[src/rtl/mat_pkg.sv]
`default_nettype none
// ============================================================================
// Module      : mat_pkg
// Description : Shared types and constants for the matrix fetch/unpack stage.
// Revision    : 1.0 - initial release
// ============================================================================
package mat_pkg;

    localparam int WORD_W       = 64;
    localparam int BYTE_W       = 8;
    localparam int DEFAULT_ROWS = 8;

    typedef enum logic [2:0] {
        IDLE      = 3'd0,
        REQ       = 3'd1,
        WAIT_DATA = 3'd2,
        UNPACK    = 3'd3,
        DONE      = 3'd4
    } state_t;

endpackage
`default_nettype wire

[src/rtl/word_unpacker.sv]
`default_nettype none
// ============================================================================
// Module      : word_unpacker
// Description : Holds one memory word and presents its bytes MSB-first,
//               advancing only when the consumer accepts the current byte.
// Revision    : 1.0 - initial release
// ============================================================================
module word_unpacker
    import mat_pkg::*;
#(
    parameter int BYTE_WIDTH = BYTE_W,
    parameter int NUM_BYTES  = WORD_W / BYTE_W
) (
    input  logic                            clk,
    input  logic                            rst,
    input  logic                            i_load,
    input  logic [BYTE_WIDTH*NUM_BYTES-1:0] i_data,
    input  logic                            i_ready,
    output logic [BYTE_WIDTH-1:0]           o_byte,
    output logic                            o_valid,
    output logic                            o_last
);

    localparam int c_WORD_W = BYTE_WIDTH * NUM_BYTES;
    localparam int c_IDX_W  = (NUM_BYTES > 1) ? $clog2(NUM_BYTES) : 1;

    logic [c_WORD_W-1:0] r_hold;
    logic [c_WORD_W-1:0] w_shifted;
    logic [c_IDX_W-1:0]  r_idx;
    logic                r_valid;

    always_ff @(posedge clk or posedge rst) begin
        if (rst) begin
            r_hold  <= '0;
            r_idx   <= '0;
            r_valid <= 1'b0;
        end else if (i_load) begin
            r_hold  <= i_data;
            r_idx   <= '0;
            r_valid <= 1'b1;
        end else if (r_valid && i_ready) begin
            if (o_last) begin
                r_valid <= 1'b0;
            end else begin
                r_idx <= r_idx + 1'b1;
            end
        end
    end

    // After the last byte the index parks, so the output byte stays stable.
    assign w_shifted = r_hold << (BYTE_WIDTH * r_idx);
    assign o_byte    = w_shifted[c_WORD_W-1 -: BYTE_WIDTH];
    assign o_last    = (r_idx == c_IDX_W'(NUM_BYTES - 1));
    assign o_valid   = r_valid;

endmodule
`default_nettype wire

[src/rtl/mat_fetch_unpack.sv]
`default_nettype none
// ============================================================================
// Module      : mat_fetch_unpack
// Description : Avalon-MM read master that fetches the B vector and A rows and
//               unpacks each word into the B / A-row FIFOs. Optional byte
//               checksum built when MAT_FETCH_CHECKSUM_EN is defined.
// Revision    : 1.0 - initial release
// ============================================================================
module mat_fetch_unpack
    import mat_pkg::*;
#(
    parameter int          DATA_WIDTH = BYTE_W,
    parameter int          NUM_ROWS   = DEFAULT_ROWS,
    parameter int          WORD_BYTES = WORD_W / BYTE_W,
    parameter logic [31:0] BASE_ADDR  = 32'd0
) (
    input  logic                             clk,
    input  logic                             rst,
    input  logic                             start,
    output logic [31:0]                      address,
    output logic                             read,
    input  logic [DATA_WIDTH*WORD_BYTES-1:0] readdata,
    input  logic                             readdatavalid,
    input  logic                             waitrequest,
    output logic [DATA_WIDTH-1:0]            fifo_data,
    output logic                             wrreq_b,
    output logic [NUM_ROWS-1:0]              wrreq_a,
    input  logic                             wrfull_b,
    input  logic [NUM_ROWS-1:0]              wrfull_a,
    output logic                             busy,
    output logic                             done,
    output logic [15:0]                      checksum
);

    localparam int c_IDX_W = $clog2(NUM_ROWS + 1);

    state_t              r_state;
    logic [c_IDX_W-1:0]  r_word_idx;
    logic                w_accept;
    logic                w_load;
    logic                w_sel_b;
    logic [NUM_ROWS-1:0] w_row_sel;
    logic                w_target_full;
    logic                w_write;
    logic [DATA_WIDTH-1:0] w_byte;
    logic                w_valid;
    logic                w_last;
    logic                w_start_ok;

    assign w_start_ok = start && ((r_state == IDLE) || (r_state == DONE));
    assign w_accept   = (r_state == REQ) && !waitrequest;
    // A zero-latency slave may return data in the very cycle it accepts.
    assign w_load     = readdatavalid && (w_accept || (r_state == WAIT_DATA));

    assign w_sel_b = (r_word_idx == '0);

    generate
        for (genvar r = 0; r < NUM_ROWS; r++) begin : g_row_sel
            assign w_row_sel[r] = (r_word_idx == c_IDX_W'(r + 1));
        end
    endgenerate

    assign w_target_full = w_sel_b ? wrfull_b : |(wrfull_a & w_row_sel);
    assign w_write       = (r_state == UNPACK) && w_valid && !w_target_full;
    assign wrreq_b       = w_write && w_sel_b;
    assign wrreq_a       = {NUM_ROWS{w_write}} & w_row_sel;
    assign fifo_data     = w_byte;

    word_unpacker #(
        .BYTE_WIDTH (DATA_WIDTH),
        .NUM_BYTES  (WORD_BYTES)
    ) u_unpacker (
        .clk     (clk),
        .rst     (rst),
        .i_load  (w_load),
        .i_data  (readdata),
        .i_ready (w_write),
        .o_byte  (w_byte),
        .o_valid (w_valid),
        .o_last  (w_last)
    );

    always_ff @(posedge clk or posedge rst) begin
        if (rst) begin
            r_state    <= IDLE;
            r_word_idx <= '0;
            address    <= 32'd0;
            read       <= 1'b0;
            busy       <= 1'b0;
            done       <= 1'b0;
        end else begin
            case (r_state)
                IDLE, DONE: begin
                    if (start) begin
                        r_state    <= REQ;
                        r_word_idx <= '0;
                        address    <= BASE_ADDR;
                        read       <= 1'b1;
                        busy       <= 1'b1;
                        done       <= 1'b0;
                    end
                end
                REQ: begin
                    if (w_accept) begin
                        read    <= 1'b0;
                        r_state <= readdatavalid ? UNPACK : WAIT_DATA;
                    end
                end
                WAIT_DATA: begin
                    if (readdatavalid) begin
                        r_state <= UNPACK;
                    end
                end
                UNPACK: begin
                    if (w_write && w_last) begin
                        if (r_word_idx == c_IDX_W'(NUM_ROWS)) begin
                            r_state <= DONE;
                            busy    <= 1'b0;
                            done    <= 1'b1;
                        end else begin
                            r_word_idx <= r_word_idx + 1'b1;
                            address    <= BASE_ADDR + 32'(r_word_idx) + 32'd1;
                            read       <= 1'b1;
                            r_state    <= REQ;
                        end
                    end
                end
                default: r_state <= IDLE;
            endcase
        end
    end

`ifdef MAT_FETCH_CHECKSUM_EN
    logic [15:0] r_checksum;

    always_ff @(posedge clk or posedge rst) begin
        if (rst) begin
            r_checksum <= 16'd0;
        end else if (w_start_ok) begin
            r_checksum <= 16'd0;
        end else if (w_write) begin
            r_checksum <= r_checksum + 16'(fifo_data);
        end
    end

    assign checksum = r_checksum;
`else
    assign checksum = 16'd0;
`endif

endmodule
`default_nettype wire

[config.mk]
export PLATFORM = ihp-sg13g2
export DESIGN_NAME = mat_fetch_unpack
export DESIGN_NICKNAME = d
export VERILOG_FILES = /design/src/rtl/mat_pkg.sv /design/src/rtl/word_unpacker.sv /design/src/rtl/mat_fetch_unpack.sv
export SDC_FILE = /design/constraint.sdc
export NUM_CORES = 1
export LEC_CHECK = 0
export ABC_AREA = 1
export CORE_MARGIN = 30
export CORE_UTILIZATION = 53
export DETAILED_ROUTE_END_ITERATION = 8
export DONT_BUFFER_PORTS = 1
export GPL_ROUTABILITY_DRIVEN = 0
export GPL_TIMING_DRIVEN = 0
export PLACE_DENSITY_LB_ADDON = 0.15
export SLEW_MARGIN = 30
export SYNTH_ARGS = -nofsm -noshare
export SYNTH_HDL_FRONTEND = slang
export SYNTH_SLANG_ARGS = --single-unit
[constraint.sdc]
create_clock -name clk -period 3 [get_ports clk]
set_input_delay 0.6 -clock clk [delete_from_list [all_inputs] [get_ports clk]]
set_output_delay 0.6 -clock clk [all_outputs]
set_load 0.005 [all_outputs]
# Word level (Yosys, flattened, before mapping)

Cells that the tools add are included.

$add $sub $neg: 3
Eq/ne operators: 20
Shift operators: 1
Mux-type cells: 34
Bitwise logic cells: 2
Reductions and logical operators: 24

Operators with widths:

| kind                                                                  | count |
|---|---|
| 32-bit two-way mux                                                    | 3 |
| 32-bit case mux with 2 select lines                                   | 1 |
| 64-bit by 6-bit left shift with 64-bit output                         | 1 |
| 3-bit two-way mux                                                     | 8 |
| 8-bit AND                                                             | 2 |
| 4-bit by 3-bit equality test with 1-bit output, second input constant | 4 |
| 1-bit two-way mux                                                     | 14 |
| 4-bit two-way mux                                                     | 3 |
| 3-bit case mux with 4 select lines                                    | 1 |
| 4-bit AND reduction                                                   | 3 |
| 2-bit inequality test, second input constant                          | 5 |
| 4-bit by 2-bit equality test with 1-bit output, second input constant | 2 |
| 4-bit case mux with 2 select lines                                    | 1 |
| 8-bit OR reduction                                                    | 1 |
| 1-bit logical AND                                                     | 7 |
| 3-bit by 2-bit equality test with 1-bit output, second input constant | 2 |
| 3-bit equality test, second input constant                            | 2 |
| 2-bit nonzero test                                                    | 3 |
| 4-bit by 1-bit adder with 5-bit output, second input constant         | 1 |
| 5-bit AND reduction                                                   | 1 |
| 4-bit by 1-bit adder with 4-bit output, second input constant         | 1 |
| 4-bit by 1-bit equality test with 1-bit output, second input constant | 1 |
| 4-bit equality test, second input constant                            | 1 |
| 4-bit logical NOT                                                     | 1 |
| 11 further kinds                                                      | 15 |

Register bits after elaboration: 110
Bits of input ports: 78
Logic and storage cells: 93

# Logic depth before layout (Yosys ltp)

Gate-level depths: netlist (run 1).

Word-level depth: 9
Gate-level depth with buffers: 12
Gate-level depth less buffers: 11

# Cells and area by module

A second synthesis (run 1) with hierarchy kept.

Cells, all modules: 481
Area total of the unflattened synthesis: 7890.8 µm²

Modules (own cells, without submodules):

| module           | instances | cells an instance | area each (µm²) |
|---|---|---|---|
| word_unpacker    | 1         | 316               | 6145.4 |
| mat_fetch_unpack | 1         | 165               | 1745.5 |

# Least setup slack after synthesis (run 1)

OpenSTA, ideal clock, no wires.

Path kind: input -> output
From: input wrfull_b
To: output wrreq_a[0]
Arrival time: 1.117 ns
Data required time: 2.400 ns
Slack: 1.283 ns
Stages: 7
Buffers on the path: 0
Cells stage by stage: nand3_1 > nand3_1 > nor2_2 > inv_1 > nor2_2 > inv_2 > nor4_1

Cells in the longest elaborated chain, start to end: 4

RTL lines:

| what               | RTL line               | source |
|---|---|---|
| start: declaration | mat_fetch_unpack.sv:28 | `input logic wrfull_b,` |
| 1-bit two-way mux  | mat_fetch_unpack.sv:63 | `assign w_target_full = w_sel_b ? wrfull_b : \|(wrfull_a & w_row_sel);` |
| 1-bit logical NOT  | mat_fetch_unpack.sv:64 | `assign w_write = (r_state == UNPACK) && w_valid && !w_target_full;` |
| 1-bit logical AND  | mat_fetch_unpack.sv:64 |  |
| 8-bit AND          | mat_fetch_unpack.sv:66 | `assign wrreq_a = {NUM_ROWS{w_write}} & w_row_sel;` |
| end: declaration   | mat_fetch_unpack.sv:27 | `output logic [NUM_ROWS-1:0] wrreq_a,` |

No other way between the ends.

# Final worst setup path (run 1)

From: register r_state[0]
To: output wrreq_a[1]

Cells in the longest elaborated chain, start to end: 4

RTL lines:

| what                                           | RTL line                | source |
|---|---|---|
| start: declaration                             | mat_fetch_unpack.sv:37  | `state_t r_state;` |
| start signal: assignment                       | mat_fetch_unpack.sv:106 | `r_state <= readdatavalid ? UNPACK : WAIT_DATA;` |
| 3-bit by 2-bit equality test with 1-bit output | mat_fetch_unpack.sv:64  |  |
| 1-bit logical AND (2 in a row)                 | mat_fetch_unpack.sv:64  |  |
| 8-bit AND                                      | mat_fetch_unpack.sv:66  |  |

No other way between the ends.

==> impl_results.md, run 1 <==
* Outcome: finished, violations left
* Failing checks: max-fanout violations
* Synth warnings at 1
* LEAKAGE at 376 nW
* Antenna-violating nets left at 0
* # Taps at 0
* Placed cell count at 612
* Initial antenna violation count at 0
* Peak supply drop at 5.27 mV
* Tcrit/Tclk final at 0.742
* Most frequent cell after synthesis: dfrbpq_1
* Post-route cell area at between 0.008 and 0.009 mm^2
* CTS Sinks at between 70 and 80
* Max-slew headroom at the worst pin at 0.833
* Critical Path Sink Type: output port
* Metal4 WL at approximately 370 um
* Crit path kind: flop to output port
* Fraction of layout cells with a size suffix above 1 at 0.0825
* Post-synth cell types at 26
* Final Hold Vio Count at 0
* Total GRT Usage at 0.0819
* Worst hold slack at about 0.29 ns
* RSZ-0062 raised after global routing: false
* Cell area after synthesis at 0.00770 mm^2
* Die span in y at 181 um
* Wire per inst at about 32 um
* Area delta synth->final at 12.3%
* Max cap viols at 0
* Drt drc at 0
* Vias per cell at ~5.8
* Detailed-route via count at between 3k and 4k
* PwrDens at 445 mW/mm^2
* Commonest cells post-synth: dfrbpq_1 (79), inv_1 (75), a21oi_1 (73)
* Setup bufs post-CTS at 0
* Pin count of the biggest net entering global routing at 17
* Fmax achieved at approximately 0.45 GHz
* NumNets Final at slightly above 700
* Simple-gate share of the synthesized area at 0.209
* Gates resized, CTS repair at 0
* DRT Pass-1 Iters at 4
* I/O Buffers at 0
* Critical Path RT at approximately 2.4 ns
* Max Root-Sink Buffers at 2
* ANT cells at 0
* Core footprint at around 0.014 mm^2
* Pins over their fanout limit at 1
* Largest fanout on the critical path at 8
* Multiplexer share of the synthesized area at 0.0401
* Prevailing post-synth register cell: dfrbpq_1
* Vias in the first global route at between 3k and 4k
* FF-to-FF setup slack at roughly 1.4 ns
* Synth area leaders: dfrbpq_1 (50%), a21oi_1 (8.6%), nor2_1 (6.3%), buf_1 (5.4%), inv_1 (5.3%)
* Crit path DAT at ~1.6 ns
* DRT Metal2 WL at around 9700 um
* Setup tns final at 0 ns
* Crit path launch type: flop
* HPWL after DPL at between 15,000 and 20,000 um
* Top-Level Pins at between 100 and 150
* Share of the synthesized area in the top cell type at 0.503
* First-pass GRT wire length at 29,300 um
* Inserted Clock Buffers at 17
* Worst min path class: flop to flop
* DRT iter0 DRCs at 187
* Compound-Gate Fraction of Synth Area at 0.118
* Worst-Margin Slew at about 0.42 ns
* Fillers at 770
* Yosys reg bits at 79
* Clock Tree Root: buf_4
* Clock Pin Slew Worst Setup and Hold Paths at roughly 0.030 ns
* Die area at between 0.03 and 0.04 mm^2
* Syn_area_per_cell at ~14 um^2
* Min Tclk post-route at ~2.2 ns
* Initial core utilization at 0.548
* Clock skew at around 0.0028 ns
* Die Wd at roughly 180 um
* Register area at between 0.003 and 0.004 mm^2
* Num rows at 31
* Routed wire length at between 15,000 and 20,000 um
* Register area share after synthesis at 0.503
* CTS tree: done
* CTS H-tree lvls at 4
* Area of the multi-input gates at 0.00284 mm^2
* Slew Viols, Final at 0
* XOR/XNOR Fraction of Synth Area at 0.00189
* Tot Pwr at around 3.8 mW
* Post-synth top area cell: dfrbpq_1
* Cells after synthesis at 536
* Largest family of logic cells by synthesized area: simple AND/OR/NAND/NOR gates
* DR WL Metal3 at around 10000 um
* Final setup viols at 0
* Remaining global-route overflow at 0
* Final cell count without fillers at 630
* Area post-placement at about 0.0083 mm^2
* Worst-Skew Late Latency at about 0.33 ns
* CTS Hold Buffers Added at 0
==> cell usage in the layout, fill, tap and decap left out <==
master	synthesis	layout
a21o_1	1	1
a21oi_1	73	73
a221oi_1	1	1
a22oi_1	1	1
buf_1	57	91
buf_2	8	8
buf_4	4	5
buf_8	0	16
dfrbpq_1	79	79
inv_1	75	76
inv_2	3	3
inv_4	1	1
mux2_1	17	17
nand2_1	51	51
nand2_2	13	13
nand3_1	31	31
nand3b_1	8	8
nand4_1	5	5
nor2_1	67	67
nor2_2	5	5
nor2b_1	1	1
nor3_1	4	4
nor3_2	1	1
nor4_1	5	5
o21ai_1	23	23
tielo	1	43
xnor2_1	1	1
==> flip-flops by register name, summed over array words and instances (netlist names) <==
register / flops
done: 1
u_unpacker.r_hold: 64
address: 2
u_unpacker.r_idx: 3
r_word_idx: 3
busy: 1
r_state: 3
u_unpacker.o_valid: 1
read: 1
==> cell families after synthesis <==
group	count (synthesis)
AND/OR/NAND/NOR	191
buffers and inverters	148
AO/OA/AOI/OAI	99
flip-flops	79
multiplexers	17
XOR/XNOR	1
other	1
==> report_power, final <==
part / internal [mW] / total (mW) / switching, mW
Sequential: 2.00 / 2.10 / 0.105
Combinational: 0.394 / 1.08 / 0.683
Clock: 0.403 / 0.669 / 0.266
Total: 2.80 / 3.85 / 1.05
==> worst max-delay path, stage by stage, from the launching register on <==
cell	delay, ns
dfrbpq_1	0.23
nand3_1	0.19
nor2_2	0.08
nand3_1	0.11
nor2_2	0.08
inv_1	0.05
nor2_2	0.11
inv_2	0.05
buf_1	0.14
nor4_1	0.25
==> worst paths after layout <==
path,from,endpoint,cells after the start
setup / recovery,r_state[0],wrreq_a[1],9
hold / removal,u_unpacker.r_hold[28],u_unpacker.r_hold[28],2
setup reg to reg,r_state[2],u_unpacker.r_hold[29],12
hold reg to reg,u_unpacker.r_hold[28],u_unpacker.r_hold[28],2
max in group asynchronous,rst,u_unpacker.o_valid,4
min in group asynchronous,rst,u_unpacker.r_hold[28],2
==> routing by layer <==
metal / up-vias / global-route usage / part of all wire
Metal1: 1879 / - / -
Metal2: 1669 / 0.191 / 0.49
Metal3: 86 / 0.141 / 0.49
Metal4: 0 / 0 / 0.019
Metal5: - / 0 / 0
==> area by class of cell <==
cell class,count,area share
timing repair buffer,34,0.0285
sequential,79,0.447
multi-input combinational,308,0.328
inverter,79,0.0510
clock inverter,1,0.000629
tie,43,0.0361
buffer,69,0.0629
clock buffer,17,0.0453
==> metrics by stage <==
stage,utilization,setup WS (ns)
after floorplan,-,0.821
after global placement,0.569,0.332
after detailed placement,0.587,0.960
after CTS,0.615,0.732
after global routing,0.615,0.577
final,0.615,0.775
(Power assumes the default switching activity.)
==> run 2, diff against run 1 <==
==> constraint.sdc (replaced) <==
create_clock -name clk -period 2 [get_ports clk]
set_input_delay 0.4 -clock clk [delete_from_list [all_inputs] [get_ports clk]]
set_output_delay 0.4 -clock clk [all_outputs]
set_load 0.005 [all_outputs]
==> run 2 against run 1 <==
Against the previous run: the flow still finishes with violations (max-fanout violations); total power is 51% higher; hold slack worse by 0.12 ns; highest routed layer unchanged; die area stayed put; register-to-register slack worse by 1.0 ns; sequential power is 50% higher; routed wire length is 0.90% higher; utilization is 0.72 points higher; design area is 1.2% higher; via count is 0.50% lower; first-iteration DRC count is 15% higher; combinational power is 53% higher.
==> impl_results.md, run 2 (same netlist as run 1, synthesis figures left out) <==
* I/O Buffers at 0 (unchanged)
* Area delta synth->final at 13.6%
* R2R depth at 12 (unchanged)
* CTS tree: done
* PwrDens at 663 mW/mm^2 (+49%)
* Die area at 0.0326 mm^2 (unchanged)
* Clock skew at 0.00305 ns (+0.000241 ns)
* Metal4 WL at 299 um (-20%)
* Hold path cells at 2 (unchanged)
* Outcome: finished, violations left
* Crit path launch type: flop
* Die span in y at 181 um (unchanged)
* Reg2Reg Launch Point: r_state[2]
* Most common cell after layout, fill and taps aside: buf_1
* Failing checks: max-fanout violations
* Drt drc at 0 (unchanged)
* Min Tclk post-route at 1.90 ns
* LEAKAGE at 371 nW (-1.3%)
* DRT Metal2 WL at 9910 um (+2.1%)
* Tcrit/Tclk final at 0.948
* Sequential share of power at 0.544 (-0.003)
* Antenna-violating nets left at 0 (unchanged)
* CP Launch Point: u_unpacker.r_idx[2]
* # Taps at 0 (unchanged)
* Post-route cell area at 0.00875 mm^2 (+1.2%)
* Max Root-Sink Buffers at 2 (unchanged)
* Switching Fraction at 0.274 (+0.000535)
* Critical Path RT at 1.60 ns (-0.80 ns)
* NetSw at 1.59 mW (+51%)
* Clock Pin Slew Worst Setup and Hold Paths at 0.03 ns (about the same)
* Most frequent cells in the layout: buf_1 (86), dfrbpq_1 (79), inv_1 (75)
* Clock Tree Root: buf_4
* Fraction of layout cells with a size suffix above 1 at 0.108 (+0.0251)
* Clk pwr share at 0.173 (about the same)
* HPWL after DPL at 16,800 um (unchanged)
* Remaining global-route overflow at 0 (unchanged)
* Pin count of the biggest net entering global routing at 17 (unchanged)
* Core footprint at 0.0141 mm^2 (unchanged)
* DRT Pass-1 Iters at 4 (unchanged)
* Top reg by flops: u_unpacker.r_hold
* Initial antenna violation count at 0 (unchanged)
* NumNets Final at 711 (+0.28%)
* Total GRT Usage at 0.0821 (+0.000206)
* P_int at 4.21 mW (+51%)
* Tot Pwr at 5.80 mW (+51%)
* DR WL Metal3 at 9830 um (+0.55%)
* Reg-to-reg endpoint: u_unpacker.r_hold[29]
* Final setup viols at 0 (unchanged)
* Detailed-route via count at 3,616 (-0.50%)
* Worst hold slack at 0.176 ns (-0.116 ns)
* CTS H-tree lvls at 4 (unchanged)
* Max cap viols at 0 (unchanged)
* Routed wire length at 20,000 um (+0.90%)
* Largest fanout on the critical path at 8 (unchanged)
* Vias per cell at 5.72 (-0.81%)
* RSZ-0062 raised after global routing: false
* Final Hold Vio Count at 0 (unchanged)
* Top-Level Pins at 146 (unchanged)
* Wire per inst at 31.7 um (+0.58%)
* ANT cells at 0 (unchanged)
* Gate power share at 0.284 (+0.004)
* First-pass GRT wire length at 29,400 um (+0.22%)
* Num rows at 31 (unchanged)
* CP endpoint: fifo_data[0]
* Worst-Skew Late Latency at 0.34 ns (about the same)
* Die Wd at 181 um (unchanged)
* Worst min path class: input pin to flop
* CTS Sinks at 79 (unchanged)
* Largest register FFs at 64 (unchanged)
* Vias in the first global route at 3,855 (+0.10%)
* Crit path kind: flop to output port
* Max-slew headroom at the worst pin at 0.835 (+0.00204)
* Pins over their fanout limit at 1 (unchanged)
* Setup tns final at 0 ns (unchanged)
* CTS Hold Buffers Added at 0 (unchanged)
* Initial core utilization at 0.548 (unchanged)
* Peak supply drop at 7.91 mV (+50%)
* Area post-placement at 0.00825 mm^2 (unchanged)
* Crit path DAT at 1.50 ns (-0.12 ns)
* Fmax achieved at between 0.5 and 0.6 GHz
* DRT iter0 DRCs at 215 (+15%)
* Highest Signal Layer: Metal4
* Slew Viols, Final at 0 (unchanged)
* Inserted Clock Buffers at 17 (unchanged)
* Critical Path Sink Type: output port
* Worst-Margin Slew at 0.414 ns (-0.00513 ns)
* FF-to-FF setup slack at 0.37 ns (-1.00 ns)
==> run 2: cell count changes in the layout (fill, tap and decap cells not counted), moves of 2 or more <==
cell,delta
buf_1,-5
buf_2,+5
buf_4,+2
nor2_1,-3
nor2_2,+3
nor4_1,-4
nor4_2,+4
==> run 2: how the worst min path moves through the flow <==
stage | to | from
2_1_floorplan | u_unpacker.r_hold[49] | u_unpacker.r_hold[49]
3_3_place_gp | u_unpacker.r_hold[28] | u_unpacker.r_hold[28]
3_5_place_dp | u_unpacker.r_hold[28] | u_unpacker.r_hold[28]
4_1_cts | u_unpacker.r_hold[59] | readdata[59]
5_1_grt | u_unpacker.r_hold[60] | readdata[60]
6_report | u_unpacker.r_hold[59] | readdata[59]
==> run 2: metrics by stage <==
stage          setup WS (ns)  cells   util
2_1_floorplan         0.0209    578      -
3_3_place_gp          -0.468    578  0.569
3_5_place_dp           0.307    612  0.587
4_1_cts              -0.0195    630  0.619
5_1_grt               0.0140    632  0.622
6_report               0.103    632  0.622
==> run 2: cell type report <==
type | instances | area (um^2)
plain buffers | 69 | 544
clock buffers | 17 | 392
flip-flops and latches | 79 | 3870
tie cells | 43 | 312
inverters | 79 | 443
multi-input cells | 308 | 2900
clock inverters | 1 | 5.44
repair buffers | 36 | 285
fillers | 764 | 5310
==> run 2: timing repair <==
item,4_1_cts,5_1_grt
gates resized for setup,6,10
hold endpoints to repair,0,0
endpoints found under the setup margin,5,16
pin swaps,0,6
setup buffers,0,2
gates cloned,0,0
==> run 2: critical path, cell delays in order, from the launching register on <==
cell and delay (ns):
dfrbpq_1 0.17, buf_1 0.09, buf_2 0.13, buf_1 0.12, buf_2 0.15, o21ai_1 0.17, a21oi_1 0.12, nand3b_1 0.19
==> run 2: routing by layer <==
layer	global-route usage	up-vias
Metal1	-	1882
Metal2	0.192	1670
Metal3	0.142	64
Metal4	0	0
Metal5	0	-
==> run 2: power groups by stage <==
stage	Combinational, mW	Sequential [mW]	Clock (mW)
after floorplan	1.12	3.13	0
after global placement	1.47	3.18	0
after detailed placement	1.58	3.18	0
after CTS	1.59	3.16	1.02
after global routing	1.83	3.19	1.08
final	1.65	3.16	1.00
==> run 3, diff against run 2 <==
--- a/config.mk
+++ b/config.mk
@@ -6,8 +6,10 @@
 export NUM_CORES = 1
 export LEC_CHECK = 0
 export ABC_AREA = 1
+export CELL_PAD_IN_SITES_DETAIL_PLACEMENT = 0
+export CELL_PAD_IN_SITES_GLOBAL_PLACEMENT = 1
 export CORE_MARGIN = 30
-export CORE_UTILIZATION = 53
+export CORE_UTILIZATION = 43
 export DETAILED_ROUTE_END_ITERATION = 8
 export DONT_BUFFER_PORTS = 1
 export GPL_ROUTABILITY_DRIVEN = 0
==> run 3 against run 2 <==
Against the previous run: the run still ends with max-fanout violations unresolved; critical path depth stayed put; die area increased by 15%; final cell count up 0.16%; global-route usage shrank 0.95 points; design area up 0.12%.
==> impl_results.md, run 3 (same netlist as run 1, synthesis figures left out) <==
* Drt drc at 0 (unchanged)
* GR Util Metal4 at 0 (unchanged)
* Worst-Margin Slew at 0.383 ns (-0.0305 ns)
* Critical Path Slowest Stage Cell: dfrbpq_1
* Inserted Clock Buffers at 17 (unchanged)
* Outcome: finished, violations left
* Fillers at 1,087 (+42%)
* DRT iter0 DRCs at 127 (-41%)
* R2R depth at 13 (+1)
* Reg2Reg Launch Point: r_state[2]
* Crit path kind: flop to output port
* LEAKAGE at 588 nW (+58%)
* Slowest stage delay, CP at 0.18 ns (about the same)
* Core footprint at 0.0177 mm^2 (+26%)
* HPWL after DPL at 16,800 um (-0.23%)
* Area post-placement at 0.00825 mm^2 (unchanged)
* Largest register FFs at 64 (unchanged)
* Die area at 0.0376 mm^2 (+15%)
* First-pass GRT wire length at 28,700 um (-2.2%)
* CTS tree: done
* Hold path start: readdata[19]
* Worst-Skew Late Latency at 0.34 ns (about the same)
* Slew Viols, Final at 0 (unchanged)
* Top reg by flops: u_unpacker.r_hold
* Critical Path RT at 1.60 ns (about the same)
* Final Hold Vio Count at 0 (unchanged)
* Initial antenna violation count at 0 (unchanged)
* Routed wire length at 20,100 um (+0.49%)
* Initial core utilization at 0.436 (-0.111)
* DRT Pass-1 Iters at 4 (unchanged)
* Max Root-Sink Buffers at 2 (unchanged)
* Busiest grt layer: Metal2
* Largest fanout on the critical path at 8 (unchanged)
* FF-to-FF setup slack at 0.39 ns (+0.02 ns)
* Failing checks: max-fanout violations
* Family with the most delay on the worst path: buffers and inverters
* I/O Buffers at 0 (unchanged)
* Area delta synth->final at 13.8%
* Antenna-violating nets left at 0 (unchanged)
* Metal3 usage at 0.114 (-0.0275)
* End of the worst hold path: u_unpacker.r_hold[19]
* Critical Path Sink Type: output port
* Hold path cells at 2 (unchanged)
* Die Wd at 194 um (+7.4%)
* Tcrit/Tclk final at 0.942 (-0.00650)
* Die span in y at 194 um (+7.4%)
* ANT cells at 0 (unchanged)
* Most common cell after layout, fill and taps aside: buf_1
* WP depth at 7 (unchanged)
* Clock skew at 0.00958 ns (+0.00653 ns)
* Placed cell count at 612 (unchanged)
* Final setup viols at 0 (unchanged)
* # Taps at 0 (unchanged)
* RSZ-0062 raised after global routing: false
* Clock Tree Root: buf_4
* Post-route cell area at 0.00876 mm^2 (+0.12%)
* PwrDens at 660 mW/mm^2 (-0.50%)
* Pins over their fanout limit at 1 (unchanged)
* Remaining global-route overflow at 0 (unchanged)
* CTS H-tree lvls at 4 (unchanged)
* Critical-path cell list: buf_1 > buf_2 > buf_1 > buf_2 > o21ai_1 > a21oi_1 > nand3b_1
* Worst hold slack at 0.175 ns (-0.000969 ns)
* Vias per cell at 5.58 (-2.6%)
* Peak supply drop at 6.10 mV (-23%)
* Min Tclk post-route at 1.88 ns (-0.0130 ns)
* Max-slew headroom at the worst pin at 0.847 (+0.0122)
* Max cap viols at 0 (unchanged)
* Clock Pin Slew Worst Setup and Hold Paths at 0.03 ns (about the same)
* Crit path launch type: flop
* GRT Metal2 Usage at 0.184 (-0.00798)
* Worst min path class: input pin to flop
* Total GRT Usage at 0.0726 (-0.00953)
* Fraction of layout cells with a size suffix above 1 at 0.111 (+0.00299)
* Pin count of the biggest net entering global routing at 17 (unchanged)
* Util after Layout at 0.496 (-0.126)
* Most frequent cells in the layout: buf_1 (88), dfrbpq_1 (77), inv_1 (75)
* Vias in the first global route at 3,777 (-2.0%)
* Wire per inst at 31.8 um (+0.33%)
* Detailed-route via count at 3,529 (-2.4%)
* Final cell count without fillers at 633 (+0.16%)
* Reg-to-reg endpoint: u_unpacker.r_hold[10]
* Crit path buffers/inverters at 4 (unchanged)
* Top-Level Pins at 146 (unchanged)
* CTS Sinks at 79 (unchanged)
* Fmax achieved at 0.531 GHz (+0.69%)
* NumNets Final at 712 (+0.14%)
* Crit path DAT at 1.48 ns (-0.02 ns)
* Num rows at 35 (+13%)
[run 3: worst reg2reg max path, stage by stage, from the launching register on]
cell and delay [ns]:
dfrbpq_1 0.23, inv_4 0.04, nand2_1 0.05, nor2_1 0.05, nor2_1 0.10, inv_1 0.06, nand2_1 0.04, buf_1 0.13
buf_4 0.13, buf_1 0.21, buf_2 0.17, buf_1 0.16, nor2_1 0.06, a21oi_1 0.06
[run 3: worst max path at each step]
| stage | from | to |
|---|---|---|
| global placement | rst | u_unpacker.r_hold[15] |
| floorplan | rst | address[3] |
| global route | u_unpacker.r_idx[0] | fifo_data[0] |
| CTS | address[3] | wrreq_a[1] |
| finish | u_unpacker.r_idx[2] | fifo_data[4] |
| detailed placement | u_unpacker.r_idx[0] | fifo_data[0] |
[run 3: what timing repair did]
action | CTS | global route
endpoints found under the hold margin | 0 | 0
setup buffers | 1 | 1
setup endpoints to repair | 8 | 15
pin swaps | 1 | 2
resized for setup | 3 | 16
hold buffers | 0 | 0
[run 3: where the power goes]
part	switching [mW]	internal, mW	total (mW)
clock network	0.416	0.604	1.02
logic	1.01	0.606	1.61
registers	0.150	3.00	3.15
[run 3: layout make-up]
class | instances | area (um^2) | area share
plain buffers | 69 | 544 | 0.0621
clock buffers | 17 | 392 | 0.0447
clock inverters | 1 | 5.44 | 0.000621
inverters | 79 | 443 | 0.0505
multi-input cells | 308 | 2910 | 0.332
flip-flops and latches | 79 | 3870 | 0.442
tie cells | 43 | 312 | 0.0356
repair buffers | 37 | 285 | 0.0325
[run 3: stage by stage]
stage / setup TNS [ns] / power (mW) / setup slack [ns]
3_5_place_dp: 0 / 4.77 / 0.308
3_3_place_gp: -42.44 / 4.67 / -0.562
2_1_floorplan: 0 / 4.25 / 0.0209
6_report: 0 / 5.78 / 0.117
4_1_cts: -0.0922 / 5.81 / -0.0286
5_1_grt: 0 / 6.13 / 0.000596
[run 3: metal layers]
layer,share of wire,wire [um]
Metal4,0.022,447
Metal3,0.45,8970
Metal5,0,0
Metal2,0.53,10700
